### src/rtl/welch_pkg.sv
// Shared types and field positions for the Welch-path FFT sequencer.
package welch_pkg;

    typedef enum logic [2:0] {
        ST_IDLE,
        ST_CFG,
        ST_RUN,
        ST_DRAIN,
        ST_DONE
    } fft_ctrl_state_t;

    localparam int FFT_CFG_FWD_BIT   = 0;
    localparam int FFT_CFG_SCALE_LSB = 1;
    localparam int FFT_CFG_SCALE_W   = 15;

    localparam int ERR_TLAST_UNEXP = 0;
    localparam int ERR_TLAST_MISS  = 1;
    localparam int ERR_DIN_HALT    = 2;
    localparam int ERR_DOUT_HALT   = 3;
    localparam int ERR_W           = 4;

endpackage

### src/rtl/welch_sat_cnt.sv
// Saturating up-counter with synchronous clear; clear has priority over increment.
// Latency: count visible the cycle after the increment. No backpressure.
module welch_sat_cnt #(
    parameter int W = 16
) (
    input  logic         aclk,
    input  logic         aresetn,
    input  logic         clr,
    input  logic         inc,
    output logic [W-1:0] cnt
);

    logic [W-1:0] cnt_q;
    logic [W-1:0] cnt_d;

    always_comb begin
        cnt_d = cnt_q;
        if (clr) begin
            cnt_d = '0;
        end else if (inc && (cnt_q != '1)) begin
            cnt_d = cnt_q + 1'b1;
        end
    end

    always_ff @(posedge aclk or negedge aresetn) begin
        if (!aresetn) begin
            cnt_q <= '0;
        end else begin
            cnt_q <= cnt_d;
        end
    end

    assign cnt = cnt_q;

endmodule

### src/rtl/welch_fft_ctrl.sv
// Welch FFT sequencer: config beat, gated sample stream with tlast every NFFT, result-frame count, sticky events.
// Latency: data path is zero-latency combinational; status registered. Backpressure: core tready passed straight to source.
// Optional WELCH_FFT_EVT_CNT_EN adds per-event saturating counters on evt_counts.
module welch_fft_ctrl
    import welch_pkg::*;
#(
    parameter int NFFT    = 1024,
    parameter int FRAME_W = 16
) (
    input  logic                 aclk,
    input  logic                 aresetn,
    input  logic                 start,
    input  logic                 abort,
    input  logic [FRAME_W-1:0]   n_frames,
    input  logic [15:0]          cfg_word,
    input  logic [63:0]          s_axis_tdata,
    input  logic                 s_axis_tvalid,
    output logic                 s_axis_tready,
    output logic [15:0]          fft_cfg_tdata,
    output logic                 fft_cfg_tvalid,
    input  logic                 fft_cfg_tready,
    output logic [63:0]          fft_din_tdata,
    output logic                 fft_din_tvalid,
    input  logic                 fft_din_tready,
    output logic                 fft_din_tlast,
    input  logic                 fft_dout_tvalid,
    input  logic                 fft_dout_tready,
    input  logic                 fft_dout_tlast,
    input  logic                 evt_tlast_unexpected,
    input  logic                 evt_tlast_missing,
    input  logic                 evt_din_halt,
    input  logic                 evt_dout_halt,
    output logic                 busy,
    output logic                 done,
    output logic [FRAME_W-1:0]   frames_out,
`ifdef WELCH_FFT_EVT_CNT_EN
    output logic [4*FRAME_W-1:0] evt_counts,
`endif
    output logic [ERR_W-1:0]     err_flags
);

    localparam int                SAMP_W    = $clog2(NFFT);
    localparam logic [SAMP_W-1:0] SAMP_LAST = SAMP_W'(NFFT - 1);

    fft_ctrl_state_t      state_q, state_d;
    logic [SAMP_W-1:0]    samp_q, samp_d;
    logic [FRAME_W-1:0]   fin_q, fin_d;
    logic [FRAME_W-1:0]   nfr_q, nfr_d;
    logic [15:0]          cfg_q, cfg_d;
    logic [ERR_W-1:0]     err_q, err_d;
    logic                 busy_q, busy_d;
    logic                 done_q, done_d;

    logic                 start_acc;
    logic                 active;
    logic                 in_run;
    logic                 din_hs;
    logic                 dout_fr;
    logic                 drain_hit;
    logic [ERR_W-1:0]     evt_vec;

    always_comb begin
        evt_vec                  = '0;
        evt_vec[ERR_TLAST_UNEXP] = evt_tlast_unexpected;
        evt_vec[ERR_TLAST_MISS]  = evt_tlast_missing;
        evt_vec[ERR_DIN_HALT]    = evt_din_halt;
        evt_vec[ERR_DOUT_HALT]   = evt_dout_halt;
    end

    assign start_acc = (state_q == ST_IDLE) && start;
    assign active    = (state_q != ST_IDLE);
    assign in_run    = (state_q == ST_RUN);
    assign din_hs    = in_run && s_axis_tvalid && fft_din_tready;
    assign dout_fr   = ((state_q == ST_RUN) || (state_q == ST_DRAIN)) &&
                       fft_dout_tvalid && fft_dout_tready && fft_dout_tlast;

    // Look ahead one beat so DONE follows the final output tlast by exactly one cycle.
    assign drain_hit = (frames_out == nfr_q) ||
                       (dout_fr && (frames_out == (nfr_q - 1'b1)));

    always_comb begin
        state_d = state_q;
        samp_d  = samp_q;
        fin_d   = fin_q;
        nfr_d   = nfr_q;
        cfg_d   = cfg_q;
        err_d   = err_q;

        case (state_q)
            ST_IDLE: begin
                if (start) begin
                    state_d = ST_CFG;
                    samp_d  = '0;
                    fin_d   = '0;
                    nfr_d   = (n_frames == '0) ? FRAME_W'(1) : n_frames;
                    cfg_d   = {cfg_word[FFT_CFG_SCALE_LSB +: FFT_CFG_SCALE_W],
                               cfg_word[FFT_CFG_FWD_BIT]};
                    err_d   = '0;
                end
            end
            ST_CFG: begin
                if (fft_cfg_tready) begin
                    state_d = ST_RUN;
                end
            end
            ST_RUN: begin
                if (din_hs) begin
                    samp_d = samp_q + 1'b1;
                    if (samp_q == SAMP_LAST) begin
                        fin_d = fin_q + 1'b1;
                        if (fin_q == (nfr_q - 1'b1)) begin
                            state_d = ST_DRAIN;
                        end
                    end
                end
            end
            ST_DRAIN: begin
                if (drain_hit) begin
                    state_d = ST_DONE;
                end
            end
            ST_DONE: begin
                state_d = ST_IDLE;
            end
            default: begin
                state_d = ST_IDLE;
            end
        endcase

        if (active) begin
            err_d = err_q | evt_vec;
        end

        // Abort outranks every other transition; status is deliberately left intact.
        if (active && abort) begin
            state_d = ST_IDLE;
            samp_d  = '0;
            fin_d   = '0;
        end

        busy_d = (state_d != ST_IDLE);
        done_d = (state_d == ST_DONE);
    end

    always_ff @(posedge aclk or negedge aresetn) begin
        if (!aresetn) begin
            state_q <= ST_IDLE;
            samp_q  <= '0;
            fin_q   <= '0;
            nfr_q   <= '0;
            cfg_q   <= '0;
            err_q   <= '0;
            busy_q  <= 1'b0;
            done_q  <= 1'b0;
        end else begin
            state_q <= state_d;
            samp_q  <= samp_d;
            fin_q   <= fin_d;
            nfr_q   <= nfr_d;
            cfg_q   <= cfg_d;
            err_q   <= err_d;
            busy_q  <= busy_d;
            done_q  <= done_d;
        end
    end

    welch_sat_cnt #(.W(FRAME_W)) u_frames_out (
        .aclk    (aclk),
        .aresetn (aresetn),
        .clr     (start_acc),
        .inc     (dout_fr),
        .cnt     (frames_out)
    );

`ifdef WELCH_FFT_EVT_CNT_EN
    for (genvar i = 0; i < ERR_W; i++) begin : g_evt_cnt
        welch_sat_cnt #(.W(FRAME_W)) u_evt_cnt (
            .aclk    (aclk),
            .aresetn (aresetn),
            .clr     (start_acc),
            .inc     (active && evt_vec[i]),
            .cnt     (evt_counts[i*FRAME_W +: FRAME_W])
        );
    end
`endif

    assign s_axis_tready  = in_run && fft_din_tready;
    assign fft_din_tvalid = in_run && s_axis_tvalid;
    assign fft_din_tdata  = s_axis_tdata;
    assign fft_din_tlast  = in_run && (samp_q == SAMP_LAST);
    assign fft_cfg_tvalid = (state_q == ST_CFG);
    assign fft_cfg_tdata  = cfg_q;
    assign busy           = busy_q;
    assign done           = done_q;
    assign err_flags      = err_q;

endmodule

### config.mk
export PLATFORM = asap7
export DESIGN_NAME = welch_fft_ctrl
export DESIGN_NICKNAME = d
export VERILOG_FILES = /design/src/rtl/welch_pkg.sv /design/src/rtl/welch_sat_cnt.sv /design/src/rtl/welch_fft_ctrl.sv
export SDC_FILE = /design/constraint.sdc
export NUM_CORES = 1
export LEC_CHECK = 0
export ABC_AREA = 1
export CORE_MARGIN = 1
export CORE_UTILIZATION = 55
export CORNER = BC
export DETAILED_ROUTE_END_ITERATION = 12
export DONT_BUFFER_PORTS = 1
export PLACE_DENSITY = 0.73
export SLEW_MARGIN = 20
export SYNTH_ARGS = -nofsm -noshare
export SYNTH_HDL_FRONTEND = slang
export SYNTH_HIERARCHICAL = 1
export SYNTH_MINIMUM_KEEP_SIZE = 0
export SYNTH_SLANG_ARGS = --single-unit
### constraint.sdc
# times in ps, capacitances in fF
create_clock -name aclk -period 328 [get_ports aclk]
set_input_delay 32.8 -clock aclk [delete_from_list [all_inputs] [get_ports aclk]]
set_output_delay 32.8 -clock aclk [all_outputs]
set_load 0.5 [all_outputs]
### asap7_excerpts/config.mk
# From asap7/config.mk (excerpt)
# The design's config.mk overrides what is set with ?=.
export DONT_USE_CELLS          = *x1p*_ASAP7* *xp*_ASAP7*
export DONT_USE_CELLS          += SDF* ICG*
export IO_PLACER_H             ?= M4
export IO_PLACER_V             ?= M5
export MIN_ROUTING_LAYER       ?= M2
export MIN_CLK_ROUTING_LAYER   ?= M4
export MAX_ROUTING_LAYER       ?= M7
### asap7_excerpts/tech.lef
# From asap7/lef/asap7_tech_1x_201209.lef (excerpt)
LAYER M1
  TYPE ROUTING ;
  DIRECTION VERTICAL ;
  PITCH 0.036 ;
  WIDTH 0.018 ;
END M1
LAYER M2
  TYPE ROUTING ;
  DIRECTION HORIZONTAL ;
  WIDTH 0.018 ;
  PITCH 0.045 0.036 ;
END M2
LAYER M3
  TYPE ROUTING ;
  DIRECTION VERTICAL ;
  PITCH 0.036 ;
  WIDTH 0.018 ;
END M3
LAYER M4
  TYPE ROUTING ;
  DIRECTION HORIZONTAL ;
  PITCH 0.048 ;
  WIDTH 0.024 ;
END M4
LAYER M5
  TYPE ROUTING ;
  DIRECTION VERTICAL ;
  PITCH 0.048 ;
  WIDTH 0.024 ;
END M5
LAYER M6
  TYPE ROUTING ;
  DIRECTION HORIZONTAL ;
  PITCH 0.064 ;
  WIDTH 0.032 ;
END M6
LAYER M7
  TYPE ROUTING ;
  DIRECTION VERTICAL ;
  PITCH 0.064 ;
  WIDTH 0.032 ;
  TYPE ROUTING ;
  DIRECTION VERTICAL ;
END M7
# From asap7/lef/asap7sc7p5t_28_R_1x_220121a.lef (excerpt)
SITE asap7sc7p5t
  CLASS CORE ;
  SIZE 0.054 BY 0.270 ;
END asap7sc7p5t
### asap7_excerpts/setRC.tcl
# From asap7/setRC.tcl (excerpt)
# Resistance in kohm and capacitance in fF, per um of wire. Final timing uses extracted values instead.
set_layer_rc -layer M2 -resistance 4.62311E-02 -capacitance 1.84542E-01
set_layer_rc -layer M3 -resistance 3.63251E-02 -capacitance 1.53955E-01
set_layer_rc -layer M4 -resistance 2.03083E-02 -capacitance 1.89434E-01
set_layer_rc -layer M5 -resistance 1.93005E-02 -capacitance 1.71593E-01
set_layer_rc -layer M6 -resistance 1.18619E-02 -capacitance 1.76146E-01
set_layer_rc -layer M7 -resistance 1.25311E-02 -capacitance 1.47030E-01
set_wire_rc -signal -resistance 3.23151E-02 -capacitance 1.73323E-01
set_wire_rc -clock -resistance 5.13971E-02 -capacitance 1.44549E-01
### asap7_excerpts/cells.lib
/* An excerpt, not the whole library; the values are those that the flow read. Cells: for some kinds
   of gate, the type with the most total area after synthesis of run 1. It also covers part of the
   worst setup path after synthesis of run 1. Some of that path's arcs have their delay table, with
   only the index points near the path's slews and loads. The other tables are samples, cut to their
   first index points. Units and nominal conditions, the same in each file, are given once.
   Everything else is left out. */
/* asap7/lib/NLDM/asap7sc7p5t_INVBUF_RVT_FF_nldm_220122.lib.gz */
library (asap7sc7p5t_INVBUF_RVT_FF_nldm_211120) {
  delay_model : table_lookup;
  capacitive_load_unit (1,ff);
  leakage_power_unit : "1pW";
  time_unit : "1ps";
  voltage_unit : "1V";
  input_threshold_pct_fall : 50;
  input_threshold_pct_rise : 50;
  nom_temperature : 0;
  nom_voltage : 0.77;
  output_threshold_pct_fall : 50;
  output_threshold_pct_rise : 50;
  slew_lower_threshold_pct_fall : 10;
  slew_lower_threshold_pct_rise : 10;
  slew_upper_threshold_pct_fall : 90;
  slew_upper_threshold_pct_rise : 90;
  operating_conditions (PVT_0P77V_0C) {
    process : 1;
    temperature : 0;
    voltage : 0.77;
  }
  lu_table_template (delay_template_7x7_x1) {
    variable_1 : input_net_transition;
    variable_2 : total_output_net_capacitance;
  }
  cell (BUFx2_ASAP7_75t_R) {
    area : 0.0729;
    leakage_power () {
      value : 86.9786;
    }
    pin (Y) {
      direction : output;
      function : "A";
      timing () {
        related_pin : "A";
        timing_sense : positive_unate;
        timing_type : combinational;
        cell_fall (delay_template_7x7_x1) {
          index_1 ("5, 10, 20");
          index_2 ("5.76, 11.52, 23.04");
          values ( \
            "19.421, 26.363, 39.8217", \
            "21.0313, 27.9712, 41.4448", \
            "24.1683, 31.066, 44.5322" \
          );
        }
      }
    }
    pin (A) {
      direction : input;
      capacitance : 0.577042;
    }
  }
  cell (INVx1_ASAP7_75t_R) {
    area : 0.04374;
    pin (Y) {
      direction : output;
      function : "!A";
      timing () {
        related_pin : "A";
        timing_sense : negative_unate;
        timing_type : combinational;
        cell_rise (delay_template_7x7_x1) {
          index_1 ("10, 20");
          index_2 ("1.44, 2.88");
          values ( \
            "8.77241, 12.5882", \
            "11.5546, 16.0743" \
          );
        }
      }
    }
    pin (A) {
      direction : input;
      capacitance : 0.683716;
    }
  }
}
/* asap7/lib/NLDM/asap7sc7p5t_OA_RVT_FF_nldm_211120.lib.gz */
library (asap7sc7p5t_OA_RVT_FF_nldm_211120) {
  lu_table_template (delay_template_7x7_x1) {
    variable_1 : input_net_transition;
    variable_2 : total_output_net_capacitance;
  }
  cell (OAI21x1_ASAP7_75t_R) {
    area : 0.11664;
    pin (Y) {
      direction : output;
      function : "(!A1 * !A2) + (!B)";
      timing () {
        related_pin : "A2";
        timing_sense : negative_unate;
        timing_type : combinational;
        cell_fall (delay_template_7x7_x1) {
          index_1 ("5, 10, 20, 40");
          index_2 ("0.72, 1.44");
          values ( \
            "6.1407, 7.62529", \
            "7.03989, 8.62288", \
            "8.36556, 10.1542", \
            "10.1684, 12.3779" \
          );
        }
      }
    }
    pin (A1) {
      direction : input;
      capacitance : 1.23921;
    }
    pin (A2) {
      direction : input;
      capacitance : 1.07892;
    }
    pin (B) {
      direction : input;
      capacitance : 1.37889;
    }
  }
}
/* asap7/lib/NLDM/asap7sc7p5t_SIMPLE_RVT_FF_nldm_211120.lib.gz */
library (asap7sc7p5t_SIMPLE_RVT_FF_nldm_250407) {
  lu_table_template (delay_template_7x7) {
    variable_1 : input_net_transition;
    variable_2 : total_output_net_capacitance;
  }
  cell (AND3x1_ASAP7_75t_R) {
    area : 0.08748;
    pin (Y) {
      direction : output;
      function : "(A * B * C)";
      timing () {
        related_pin : "A";
        timing_sense : positive_unate;
        timing_type : combinational;
        cell_rise (delay_template_7x7) {
          index_1 ("10, 20, 40, 80");
          index_2 ("2.88, 5.76");
          values ( \
            "24.3472, 32.3537", \
            "26.9087, 34.9106", \
            "30.4629, 38.6268", \
            "35.2763, 43.4149" \
          );
        }
      }
    }
    pin (A) {
      direction : input;
      capacitance : 0.653322;
    }
    pin (B) {
      direction : input;
      capacitance : 0.612447;
    }
    pin (C) {
      direction : input;
      capacitance : 0.645417;
    }
  }
  cell (NAND2x1_ASAP7_75t_R) {
    area : 0.08748;
    cell_leakage_power : 73.0228;
    leakage_power () {
      value : 73.0228;
    }
    pin (Y) {
      direction : output;
      function : "(!A) + (!B)";
      timing () {
        related_pin : "A";
        timing_sense : negative_unate;
        timing_type : combinational;
        cell_rise (delay_template_7x7) {
          index_1 ("20, 40, 80");
          index_2 ("0.72, 1.44, 2.88");
          values ( \
            "12.2943, 14.6909, 18.764", \
            "16.4925, 19.5726, 24.8797", \
            "22.6271, 26.6672, 33.6571" \
          );
        }
      }
    }
    pin (A) {
      direction : input;
      capacitance : 1.07898;
    }
    pin (B) {
      direction : input;
      capacitance : 1.08055;
    }
  }
  cell (NOR2x1_ASAP7_75t_R) {
    area : 0.08748;
    cell_leakage_power : 45.8729;
    leakage_power () {
      value : 45.8729;
    }
    pin (Y) {
      direction : output;
      function : "(!A * !B)";
    }
    pin (A) {
      direction : input;
      capacitance : 1.08944;
    }
    pin (B) {
      direction : input;
      capacitance : 1.10419;
    }
  }
  cell (XOR2x2_ASAP7_75t_R) {
    area : 0.16038;
    cell_leakage_power : 157.72;
    leakage_power () {
      value : 157.72;
    }
    pin (Y) {
      direction : output;
      function : "(A * !B) + (!A * B)";
    }
    pin (A) {
      direction : input;
      capacitance : 0.995826;
    }
    pin (B) {
      direction : input;
      capacitance : 1.08174;
    }
  }
}
/* asap7/lib/NLDM/asap7sc7p5t_SEQ_RVT_FF_nldm_220123.lib */
library (asap7sc7p5t_SEQ_RVT_FF_nldm_220123) {
  power_lut_template (passive_power_template_7x1) {
    variable_1 : input_transition_time;
  }
  cell (DFFASRHQNx1_ASAP7_75t_R) {
    area : 0.37908;
    leakage_power () {
      value : 190.671;
    }
    pin (QN) {
      direction : output;
      function : "IQN";
    }
    pin (CLK) {
      direction : input;
      capacitance : 0.503152;
      internal_power () {
        when : "(!D * !RESETN * !SETN * !QN)";
        rise_power (passive_power_template_7x1) {
          index_1 ("5, 10, 20");
          values ( \
            "0.3345, 0.32966, 0.324972" \
          );
        }
      }
    }
    pin (D) {
      direction : input;
      capacitance : 0.623429;
    }
    pin (RESETN) {
      direction : input;
      capacitance : 0.802909;
    }
    pin (SETN) {
      direction : input;
      capacitance : 1.16446;
    }
    ff (IQN,IQNN) {
      clear : "!SETN";
      clocked_on : "CLK";
      next_state : "!D";
      preset : "!RESETN";
    }
  }
}
Cells and area after synthesis of run 1, for the excerpt's cell types
{"lib_cell": "DFFASRHQNx1", "n": 82, "total_area_um2": 31.085}
{"lib_cell": "NAND2x1", "n": 80, "total_area_um2": 6.998}
{"lib_cell": "XOR2x2", "n": 37, "total_area_um2": 5.934}
{"lib_cell": "BUFx2", "n": 81, "total_area_um2": 5.905}
{"lib_cell": "NOR2x1", "n": 67, "total_area_um2": 5.861}
{"lib_cell": "INVx1", "n": 100, "total_area_um2": 4.374}
{"lib_cell": "AND3x1", "n": 44, "total_area_um2": 3.849}
{"lib_cell": "OAI21x1", "n": 32, "total_area_um2": 3.732}
{"lib_cell": "types not in the excerpt (23)", "n": 176, "total_area_um2": 20.456}
{"lib_cell": "total", "n": 699, "total_area_um2": 88.194}

Worst setup path after synthesis of run 1, arc by arc
Ideal clock, no wire load.
{"block": "synth_path_start", "path_type": "reg2reg", "launch_clk_at_ps": 0.0}
{"lib_cell": "DFFASRHQNx1", "pins": "CLK->QN", "edges": "rise->rise", "in_slew_ps": 0.0, "load_cap_fF": 3.03, "cell_delay_ps": 45.3, "t_out_ps": 45.3}
{"lib_cell": "AND3x1", "pins": "A->Y", "edges": "rise->rise", "in_slew_ps": 28.3, "load_cap_fF": 4.67, "cell_delay_ps": 33.4, "t_out_ps": 78.7}
{"lib_cell": "NAND2x1", "pins": "B->Y", "edges": "rise->fall", "in_slew_ps": 31.9, "load_cap_fF": 1.84, "cell_delay_ps": 12.6, "t_out_ps": 91.3}
{"lib_cell": "INVx1", "pins": "A->Y", "edges": "fall->rise", "in_slew_ps": 16.6, "load_cap_fF": 2.31, "cell_delay_ps": 13.2, "t_out_ps": 104.5}
{"lib_cell": "NOR2x1", "pins": "B->Y", "edges": "rise->fall", "in_slew_ps": 17.6, "load_cap_fF": 1.21, "cell_delay_ps": 10.1, "t_out_ps": 114.5}
{"lib_cell": "BUFx2", "pins": "A->Y", "edges": "fall->fall", "in_slew_ps": 12.8, "load_cap_fF": 9.26, "cell_delay_ps": 26.1, "t_out_ps": 140.7}
{"lib_cell": "NAND2x1", "pins": "A->Y", "edges": "fall->rise", "in_slew_ps": 25.8, "load_cap_fF": 1.91, "cell_delay_ps": 17.6, "t_out_ps": 158.2}
{"lib_cell": "BUFx2", "pins": "A->Y", "edges": "rise->rise", "in_slew_ps": 20.4, "load_cap_fF": 8.27, "cell_delay_ps": 27.0, "t_out_ps": 185.2}
{"lib_cell": "AND4x1", "pins": "A->Y", "edges": "rise->rise", "in_slew_ps": 27.5, "load_cap_fF": 2.17, "cell_delay_ps": 29.5, "t_out_ps": 214.7}
{"lib_cell": "OAI21x1", "pins": "A2->Y", "edges": "rise->fall", "in_slew_ps": 19.2, "load_cap_fF": 1.24, "cell_delay_ps": 9.5, "t_out_ps": 224.3}
{"lib_cell": "AOI21x1", "pins": "B->Y", "edges": "fall->rise", "in_slew_ps": 15.3, "load_cap_fF": 0.62, "cell_delay_ps": 10.0, "t_out_ps": 234.3}
{"block": "synth_path_end", "arrival_time_ps": 234.3, "required_ps": 312.9, "path_slack_ps": 78.6}

==> results of run 1 <==
## cell usage in the layout (no fill, tap or decap), drive strengths merged
cell,n
CKINVDC,1
AOI211,3
BUF,91
AND4,1
XNOR2,16
AND2,15
XOR2,41
AND3,44
NOR3,6
TIEHI,82
NOR2,74
OA21,7
AOI21,20
AO21,47
AND5,1
NAND2,84
INV,103
OR2,4
AOI22,2
OR3,3
DFFASRHQN,82
OR5,2
OR4,10
OAI21,32
NAND3,13
AO32,2
## metal layers
metal	global-route usage, %	vias up
M7	0	-
M6	0.2407	0
M5	3.588	14
M4	4.895	155
M3	20.59	409
M2	22.01	3108
M1	-	2205
## state kept, by name, indices dropped and copies added (netlist names)
register and count:
u_frames_out/cnt 16, err_flags 4, nfr_q 16, fin_q 16, samp_q 10, done 1
state_q 2, busy 1, fft_cfg_tdata 16
## critical path: stages (launching register included)
cell and delay, ps:
DFFASRHQNx1 64, NAND2x2 25, NOR2x2 27, NAND2x2 25
NOR2x2 19, NAND2x1 15, XOR2x1 20, AOI21x1 9
NAND2x1 10, OAI21x1 14, NOR2x1 12, OAI21x1 10
NAND2x1 12
## final timing paths
path                                     to  slack [ps]  cells past startpoint   startpoint
max                                    busy          48                     12     nfr_q[1]
min                                nfr_q[0]           4                      3  n_frames[4]
max reg2reg                            busy          48                     12     nfr_q[1]
min reg2reg                        fin_q[4]          46                      1     fin_q[4]
max in group asynchronous          fin_q[3]         272                      3      aresetn
min in group asynchronous  fft_cfg_tdata[6]           7                      3      aresetn
## cell type report
| class | count | area (um2) |
|---|---|---|
| Tap cell | 92 | 2.683 |
| Fill cell | 794 | 61.25 |
| Multi-Input combinational cell | 427 | 45.96 |
| Inverter | 100 | 4.374 |
| Tie cell | 82 | 3.587 |
| Clock buffer | 11 | 1.385 |
| Clock inverter | 4 | 0.5832 |
| Sequential cell | 82 | 31.08 |
| Timing Repair Buffer | 80 | 6.036 |
## power groups by stage
stage                     registers [mW]  logic [mW]  clock network, mW
final                              0.545        1.02              0.255
after global routing               0.551        1.06              0.271
after CTS                          0.544        1.01              0.257
after detailed placement           0.553       0.944                  0
after global placement             0.551       0.933                  0
after floorplan                    0.503       0.947                  0
## logic make-up after synthesis
family	count (synthesis)
simple gates	257
flops	82
xor+xnor	57
other cells	2
compound gates	113
buf+inv	188
## through the flow
stage	setup slack (ps)	total power, mW
6_report	48.10	1.816
5_1_grt	35.46	1.884
4_1_cts	47.78	1.815
3_5_place_dp	51.69	1.497
3_3_place_gp	58.43	1.484
2_1_floorplan	78.64	1.450
==> impl_metrics.csv, run 1 <==
group,metric,value,unit
status,status,"finished, final reports clean",
cts,cts_inserted_buffers,9,
placed_design,port_buffers,0,
logic_synthesis,yosysWarningCount,33,
setup_path,critical_path_required,363,ps
logic_synthesis,ys_types,31,
grt,grt_pass1_vias,5628,
finish,postLayoutCoreUtil,60.97,%
flow_run,cap_violations,0,
logic_synthesis,syn_area,88.19,um2
sta,drv_slew,0,
logic_synthesis,synth.most_common_cell,"INVx1",
cts,clk_pin_slew,19,ps
worst_hold_path,hold_class,"in -> reg",
sta,rsz0062_at_grt,"no",
sta,slew_headroom,55.15,%
finish,fin_nets,892,
drt,dr_wl_m4,238,um
grt,track_usage,10.42,%
logic_synthesis,synth_area_leader_cell,"DFFASRHQNx1",
drt,wl_per_cell,2.010,um
finish,syn2layout_area_growth,8.498,%
logic_synthesis,synth_compound_area_share,13.54,%
drt,dr.pass1.iters,4,
setup_path,critPathLaunchType,"register",
pwr,leakage,48.62,nW
drt,antenna_left,0,
logic_synthesis,synthAdderAreaFrac,0,%
setup_path,path_class,"reg -> reg",
sta,fin_crit,279.9,ps
sta,clock.fmax,3573,MHz
pwr,p_per_area,18980,mW/mm2
drt,num_vias,5891,
floorplan,pin_count,216,
drt,vias_per_cell,6.710,
floorplan,die_w,14.66,um
logic_synthesis,syn_inst,699,
cts,cts_sinks,82,
grt,grt_max_degree,83,
logic_synthesis,async_flop_share,100.0,%
logic_synthesis,ys_dominant_reg_cell,"DFFASRHQNx1",
pwr,p_switching,0.7787,mW
pwr,ir_worst_vdd,6.128,mV
setup_path,worst_ep_arrival_time,315,ps
finish,diodes,0,
pwr,seq_power_share,30.0,%
drt,drc_errors,0,
setup_path,cp_max_fo,9,
cts,cts_buffer_depth,2,
placed_design,place_area,88.30,um2
pwr,pwr-share-comb,56.0,%
floorplan,die_y,14.66,um
floorplan,row_count,46,
drt,routed_wl,1765,um
placed_design,gp_congestion,0.5781,
floorplan,die_area,215.0,um2
drt,first_iter_violations,169,
cts,root_buffer,"BUFx4",
sta,period_share,85.34,%
grt,overflow,0,
floorplan,core_region_area,156.9,um2
floorplan,start_util,56.20,%
cts,ctsHoldBuffers,72,
finish,finalInstanceArea,95.69,um2
logic_synthesis,avgSynthCellArea,0.1262,um2
sta,hold_ws,3.663,ps
logic_synthesis,synth-seq-area-share,35.25,%
logic_synthesis,synth_comb_area_leader,"simple AND/OR/NAND/NOR gates",
logic_synthesis,synth_top_area_share,35.25,%
finish,fin_cells,878,
pwr,p_int,1.037,mW
logic_synthesis,synth_seq_cells,82,
sta,final-setup-viol-count,0,
logic_synthesis,synth_simple_gate_area_share,28.14,%
placed_design,dp_cells,790,
logic_synthesis,synth_common_cells,"100 x INVx1, 82 x DFFASRHQNx1, 81 x BUFx2, 80 x NAND2x1, 67 x NOR2x1",
sta,tightest_slew,143.5,ps
drt,topRoutingLayerUsed,"M6",
sta,final_hold_viol_count,0,
cts,tritoncts,"built",
sta,finClkSkew,3.988,ps
drt,m2_length,588,um
placed_design,dpl.hpwl,1351,um
cts,clk_latency,50,ps
cts,htree_levels,3,
pwr,netSwitchingFraction,42.88,%
pwr,power.share.clock,14.1,%
logic_synthesis,yosys-top-cells-area,"DFFASRHQNx1 35%, NAND2x1 7.9%, XOR2x2 6.7%, BUFx2 6.7%, NOR2x1 6.6%",
finish,drive_gt1_share,23.54,%
logic_synthesis,synth_xor_area_share,10.43,%
cts,cts_setup_buffers,0,
setup_path,endpoint_kind,"register",
grt,grt_pass1_wl,2822,um
drt,wl_m3,853,um
sta,finalSetupTns,0,ps
Power figures use the tool's default switching activity.
==> run 2: changes to the inputs <==
- ABC_AREA: 1 -> default
- CORE_MARGIN: 1 -> 0.5
==> run 2 against run 1 <==
Maximum frequency shrank 7.0%. Via count shrank 7.8%. Cell count shrank 14%. Register-to-register slack lost 21 ps. Clock skew shrank 0.71 ps. Sequential power shrank 3.7%. Die area shrank 21%. Sequential share of layout area grew 3.6 points. Design area shrank 9.9%. Critical path type unchanged. Critical endpoint is now samp_q[8]. Largest cell class unchanged. Highest routed layer unchanged.
==> impl_metrics.csv, run 2 <==
group,metric,value,unit
status,status,"finished, final reports clean",
drt,vias_per_cell,7.204,
grt,track_usage,10.85,%
logic_synthesis,syn_inst,594,
pwr,leakage,43.57,nW
sta,clock.fmax,3324,MHz
logic_synthesis,async_flop_share,100.0,%
setup_path,path_class,"reg -> reg",
sta,tightest_slew,169.7,ps
finish,layout_common_cells,"82 x DFFASRHQNx1, 82 x TIEHIx1, 60 x BUFx2",
logic_synthesis,synth.most_common_cell,"BUFx2",
pwr,power,1.603,mW
setup_path,rr_endpoint,"samp_q[8]",
grt,grt_max_degree,83,
cts,tritoncts,"built",
setup_path,critPathLaunchType,"register",
finish,fin_nets,772,
drt,wl_m3,718,um
cts,cts_buffer_depth,2,
cts,root_buffer,"BUFx4",
floorplan,die_area,170.8,um2
floorplan,core_region_area,142.4,um2
setup_path,worst_ep_arrival_time,335,ps
cts,htree_levels,3,
sta,final_hold_viol_count,0,
setup_path,endpoint_kind,"register",
sta,final-setup-viol-count,0,
logic_synthesis,synth_seq_cells,82,
finish,drive_gt1_share,31.98,%
logic_synthesis,ys_types,41,
worst_hold_path,hold_class,"in -> reg",
placed_design,port_buffers,0,
setup_path,critPathMaxStageDelay,64,ps
grt,grt_pass1_wl,2315,um
drt,dr.pass1.iters,4,
placed_design,dp_slack,33.67,ps
cts,ctsHoldBuffers,57,
logic_synthesis,synth-seq-area-share,38.81,%
floorplan,row_count,44,
logic_synthesis,avgSynthCellArea,0.1349,um2
cts,cts_setup_buffers,0,
sta,rsz0062_at_grt,"no",
setup_path,r2r_slack,27,ps
setup_path,rr_startpoint,"state_q[1]",
floorplan,die_w,13.07,um
grt,grt_pass1_vias,4879,
sta,drv_slew,0,
drt,first_iter_violations,155,
logic_synthesis,yosysWarningCount,33,
sta,fin_crit,300.9,ps
worst_hold_path,worstHoldEndpoint,"state_q[1]",
worst_hold_path,hold_start,"fft_cfg_tready",
finish,filler_cell_count,720,
cts,clk_pin_slew,18,ps
floorplan,start_util,56.25,%
cts,clk_latency,49,ps
logic_synthesis,synth_top_area_share,38.81,%
sta,period_share,91.73,%
setup_path,path_cells,"NAND3x2, OR2x6, INVx2, AOI21x1, BUFx3, AO21x1, OR2x2, OR3x1, XOR2x2, AND2x2",
drt,routed_wl,1502,um
pwr,p_per_area,18590,mW/mm2
drt,drc_errors,0,
setup_path,worstRegToRegCells,10,
finish,diodes,0,
setup_path,cp_max_fo,25,
sta,setup_ws,27.12,ps
grt,overflow,0,
placed_design,gp_congestion,0.5929,
pwr,ir_worst_vdd,4.521,mV
worst_hold_path,hold_depth,2,
logic_synthesis,syn_area,80.10,um2
floorplan,pin_count,216,
cts,cts_sinks,82,
drt,dr_wl_m4,200,um
logic_synthesis,synth_area_leader_cell,"DFFASRHQNx1",
logic_synthesis,ys_dominant_reg_cell,"DFFASRHQNx1",
logic_synthesis,yosys-top-cells-area,"DFFASRHQNx1 39%, BUFx2 7.6%, XOR2x2 6.4%, AO21x1 5.2%, XNOR2x2 5.2%",
placed_design,dpl.hpwl,1094,um
finish,syn2layout_area_growth,7.662,%
setup_path,crit_slowest_cell,"DFFASRHQNx1",
drt,wl_per_cell,1.992,um
cts,cts_inserted_buffers,9,
setup_path,critical_path_required,362,ps
drt,antenna_left,0,
drt,m2_length,529,um
sta,slew_headroom,46.95,%
drt,num_vias,5432,
floorplan,die_y,13.07,um
sta,finalSetupTns,0,ps
sta,finClkSkew,3.279,ps
flow_run,cap_violations,0,
logic_synthesis,synth_common_cells,"84 x BUFx2, 82 x DFFASRHQNx1, 58 x INVx1, 48 x AO21x1, 33 x AND3x1",
## run 2: worst max-delay path, delay by kind of cell (launching register included)
kind,cells,cell delay [ps]
simple gates,5,111
compound gates,2,39
flops,1,64
buf+inv,2,41
xor+xnor,1,24
## run 2: layer usage
layer  track usage (%)  vias up  share of wire (%)
M1                   -     1969                  -
M2               24.07     2919                 35
M3               21.54      383                 48
M4               4.535      143                 13
M5               2.729       18                3.3
M6              0.4843        0               0.20
M7                   0        -                  0
## run 2: where the power goes
group          switching, mW  internal [mW]
logic                  0.381          0.451
clock network          0.123          0.123
registers              0.102          0.423
total                  0.606          0.997
## run 2: how the worst max path moves through the flow
stage	startpoint	to	slack, ps
after CTS	state_q[1]	samp_q[8]	30
after global placement	state_q[1]	samp_q[8]	40
after detailed placement	state_q[1]	samp_q[8]	34
after global routing	state_q[1]	samp_q[8]	14
after floorplan	done	fin_q[11]	52
final	state_q[1]	samp_q[8]	27
## run 2: logic make-up after synthesis
logic type / count (synthesis) / synth area share [%]
AO/OA/AOI/OAI: 101 / 13.32
XOR/XNOR: 58 / 11.61
adder cells (fa/ha/maj): 1 / 0.1638
buffers and inverters: 150 / 11.79
flip-flops: 82 / 38.81
other: 2 / 0.1092
AND/OR/NAND/NOR: 200 / 24.19
## run 2: through the flow
step	std cells	utilization (%)	instance area, um2	hold slack [ps]
6_report	754	60.55	86.24	4.980
5_1_grt	754	60.55	86.24	0.9785
3_3_place_gp	680	56.24	80.10	17.18
3_5_place_dp	680	56.24	80.10	17.11
4_1_cts	752	60.45	86.09	1.048
2_1_floorplan	674	-	83.60	15.90
## run 2: layout make-up
class / instances / area [um2] / area share, %
sequential: 82 / 31.08 / 36.04
inverter: 59 / 2.595 / 3.009
multi-input combinational: 360 / 39.48 / 45.78
clock buffer: 14 / 1.648 / 1.910
clock inverter: 1 / 0.08748 / 0.1014
tap: 88 / 2.566 / 2.975
timing repair buffer: 68 / 5.190 / 6.019
tie: 82 / 3.587 / 4.159
==> run 3: changes to the inputs <==
- ABC_AREA: default -> 1
- CORE_UTILIZATION: 55 -> 35
- PLACE_DENSITY: 0.73 -> default
- TNS_END_PERCENT: default -> 20
==> run 3 against run 2 <==
Clock skew increased by 0.42 ps. Cell count rose by 20%. First-iteration DRC count decreased by 47%. Highest routed layer unchanged. Sequential share of layout area shrank 3.9 points. Largest power group unchanged. Die area increased by 67%. Sequential power up 3%. Clock power grew 11%. Maximum frequency is 7.0% higher. Register-to-register slack improved by 20 ps. Wire length is 21% higher.
==> impl_metrics.csv, run 3 (synthesis gave the netlist of run 1 again) <==
group,metric,value,unit
status,status,"finished, final reports clean",
drt,first_iter_violations,82,
setup_path,path_cells,"NAND2x2, NOR2x2, NAND2x2, NOR2x2, NAND2x1, XNOR2x2, NOR2x1, NAND2x1, OAI21x1, AND2x4, AOI21x1, NAND2x1",
finish,syn2layout_area_growth,9.539,%
cts,clk_latency,49,ps
setup_path,critPathMaxStageDelay,64,ps
cts,cts_inserted_buffers,9,
setup_path,critPathLaunchType,"register",
finish,final_common_cell,"INVx1",
cts,root_buffer,"BUFx4",
sta,final-setup-viol-count,0,
placed_design,dpl.hpwl,1375,um
setup_path,crit_buf_inv,0,
cts,tritoncts,"built",
sta,slew_headroom,61.02,%
cts,clk_pin_slew,21,ps
grt,grt_pass1_wl,2835,um
grt,grt_max_degree,83,
sta,period_share,85.72,%
sta,fin_crit,281.2,ps
cts,cts_setup_buffers,0,
cts,ctsHoldBuffers,71,
setup_path,worst_ep_arrival_time,316,ps
drt,drc_errors,0,
drt,antenna_left,0,
placed_design,gp_congestion,0.5497,
cts,cts_buffer_depth,2,
sta,clock.fmax,3557,MHz
floorplan,die_area,284.7,um2
grt,grt_pass1_vias,5336,
finish,drive_gt1_share,23.92,%
cts,htree_levels,3,
floorplan,row_count,58,
pwr,ir_worst_vdd,4.755,mV
grt,track_usage,7.936,%
drt,routed_wl,1812,um
floorplan,start_util,35.59,%
drt,wl_per_cell,2.000,um
pwr,leakage,48.99,nW
setup_path,cp_max_fo,9,
setup_path,path_class,"reg -> reg",
floorplan,die_y,16.87,um
placed_design,port_buffers,0,
setup_path,endpoint_kind,"register",
setup_path,crit_family,"simple AND/OR/NAND/NOR gates",
cts,cts_sinks,82,
sta,tightest_slew,124.7,ps
drt,dr.pass1.iters,2,
finish,layout_common_cells,"100 x INVx1, 82 x DFFASRHQNx1, 82 x TIEHIx1",
drt,num_vias,5860,
flow_run,cap_violations,0,
sta,drv_slew,0,
pwr,p_per_area,19020,mW/mm2
floorplan,die_w,16.87,um
setup_path,critical_path_required,363,ps
setup_path,crit_top_cell,"NAND2x1",
finish,diodes,0,
worst_hold_path,hold_class,"in -> reg",
finish,fin_nets,895,
sta,rsz0062_at_grt,"no",
grt,overflow,0,
finish,postLayoutCoreUtil,38.99,%
floorplan,pin_count,216,
sta,finalSetupTns,0,ps
floorplan,core_region_area,247.8,um2
drt,vias_per_cell,6.468,
setup_path,crit_slowest_cell,"DFFASRHQNx1",
sta,finClkSkew,3.695,ps
sta,final_hold_viol_count,0,
==> run 3: cell count changes in the layout (fill, tap and decap cells not counted), sizes merged, moves of 10 or more <==
cell,before,now
NAND2,22,84
NOR2,26,74
INV,60,104
OR3,30,3
AND2,34,15
OAI21,16,32
BUF,82,95
AND3,34,44
NAND3,3,13
XNOR2,26,16
==> run 3: where the power goes <==
group          switching [mW]  total (mW)  leakage [nW]  internal, mW
combinational           0.531        1.03          38.6         0.495
sequential              0.108       0.541          8.79         0.433
clock                   0.143       0.272          1.57         0.129
total                   0.782        1.84          49.0          1.06
==> run 3: path summary, 6_finish.rpt <==
kind	from	end	slack [ps]	depth (start not counted)
worst max register to register	nfr_q[1]	busy	47	12
worst min register to register	fin_q[4]	fin_q[4]	45	1
max in group asynchronous	aresetn	samp_q[8]	274	3
min in group asynchronous	aresetn	u_frames_out/cnt[5]	12	3
worst max-delay path	nfr_q[1]	busy	47	12
worst min-delay path	start	fft_cfg_tdata[6]	3	3
==> run 3: cell type report <==
| cell class | instances | area, um2 |
|---|---|---|
| fillers | 1240 | 151.2 |
| well taps | 116 | 3.383 |
| repair buffers | 83 | 6.299 |
| flip-flops and latches | 82 | 31.08 |
| clock inverters | 4 | 0.3645 |
| tie cells | 82 | 3.587 |
| clock buffers | 12 | 1.560 |
| multi-input cells | 427 | 45.96 |
| inverters | 100 | 4.374 |
==> run 3: worst register-to-register path, stage delays in order (launching register included) <==
cell         delay (ps)
DFFASRHQNx1          64
NAND2x2              25
NOR2x2               28
NAND2x2              26
NOR2x2               14
NAND2x1              13
XNOR2x2              28
NOR2x1                9
NAND2x1               9
OAI21x1              19
AND2x4               18
AOI21x1               7
NAND2x1               9
==> run 3: metrics by stage <==
stage                     std cells  hold slack (ps)  power (mW)  area, um2  setup slack, ps
after floorplan                 779            15.90       1.450      91.69            78.64
after global placement          817            18.07       1.506      89.26            53.59
after detailed placement        817            18.15       1.508      89.26            50.13
after CTS                       904           0.4989       1.842      96.46            47.71
after global routing            906          0.01182       1.905      96.61            38.18
final                           906            3.030       1.838      96.61            46.84
==> run 3: routing by layer <==
layer / vias up / GRT usage [%] / routed length (um)
M6: 0 / 0.3165 / 3
M1: 2213 / - / -
M2: 3193 / 18.55 / 722
M3: 298 / 15.36 / 865
M5: 28 / 2.627 / 74
M4: 128 / 2.321 / 147
M7: - / 0 / 0
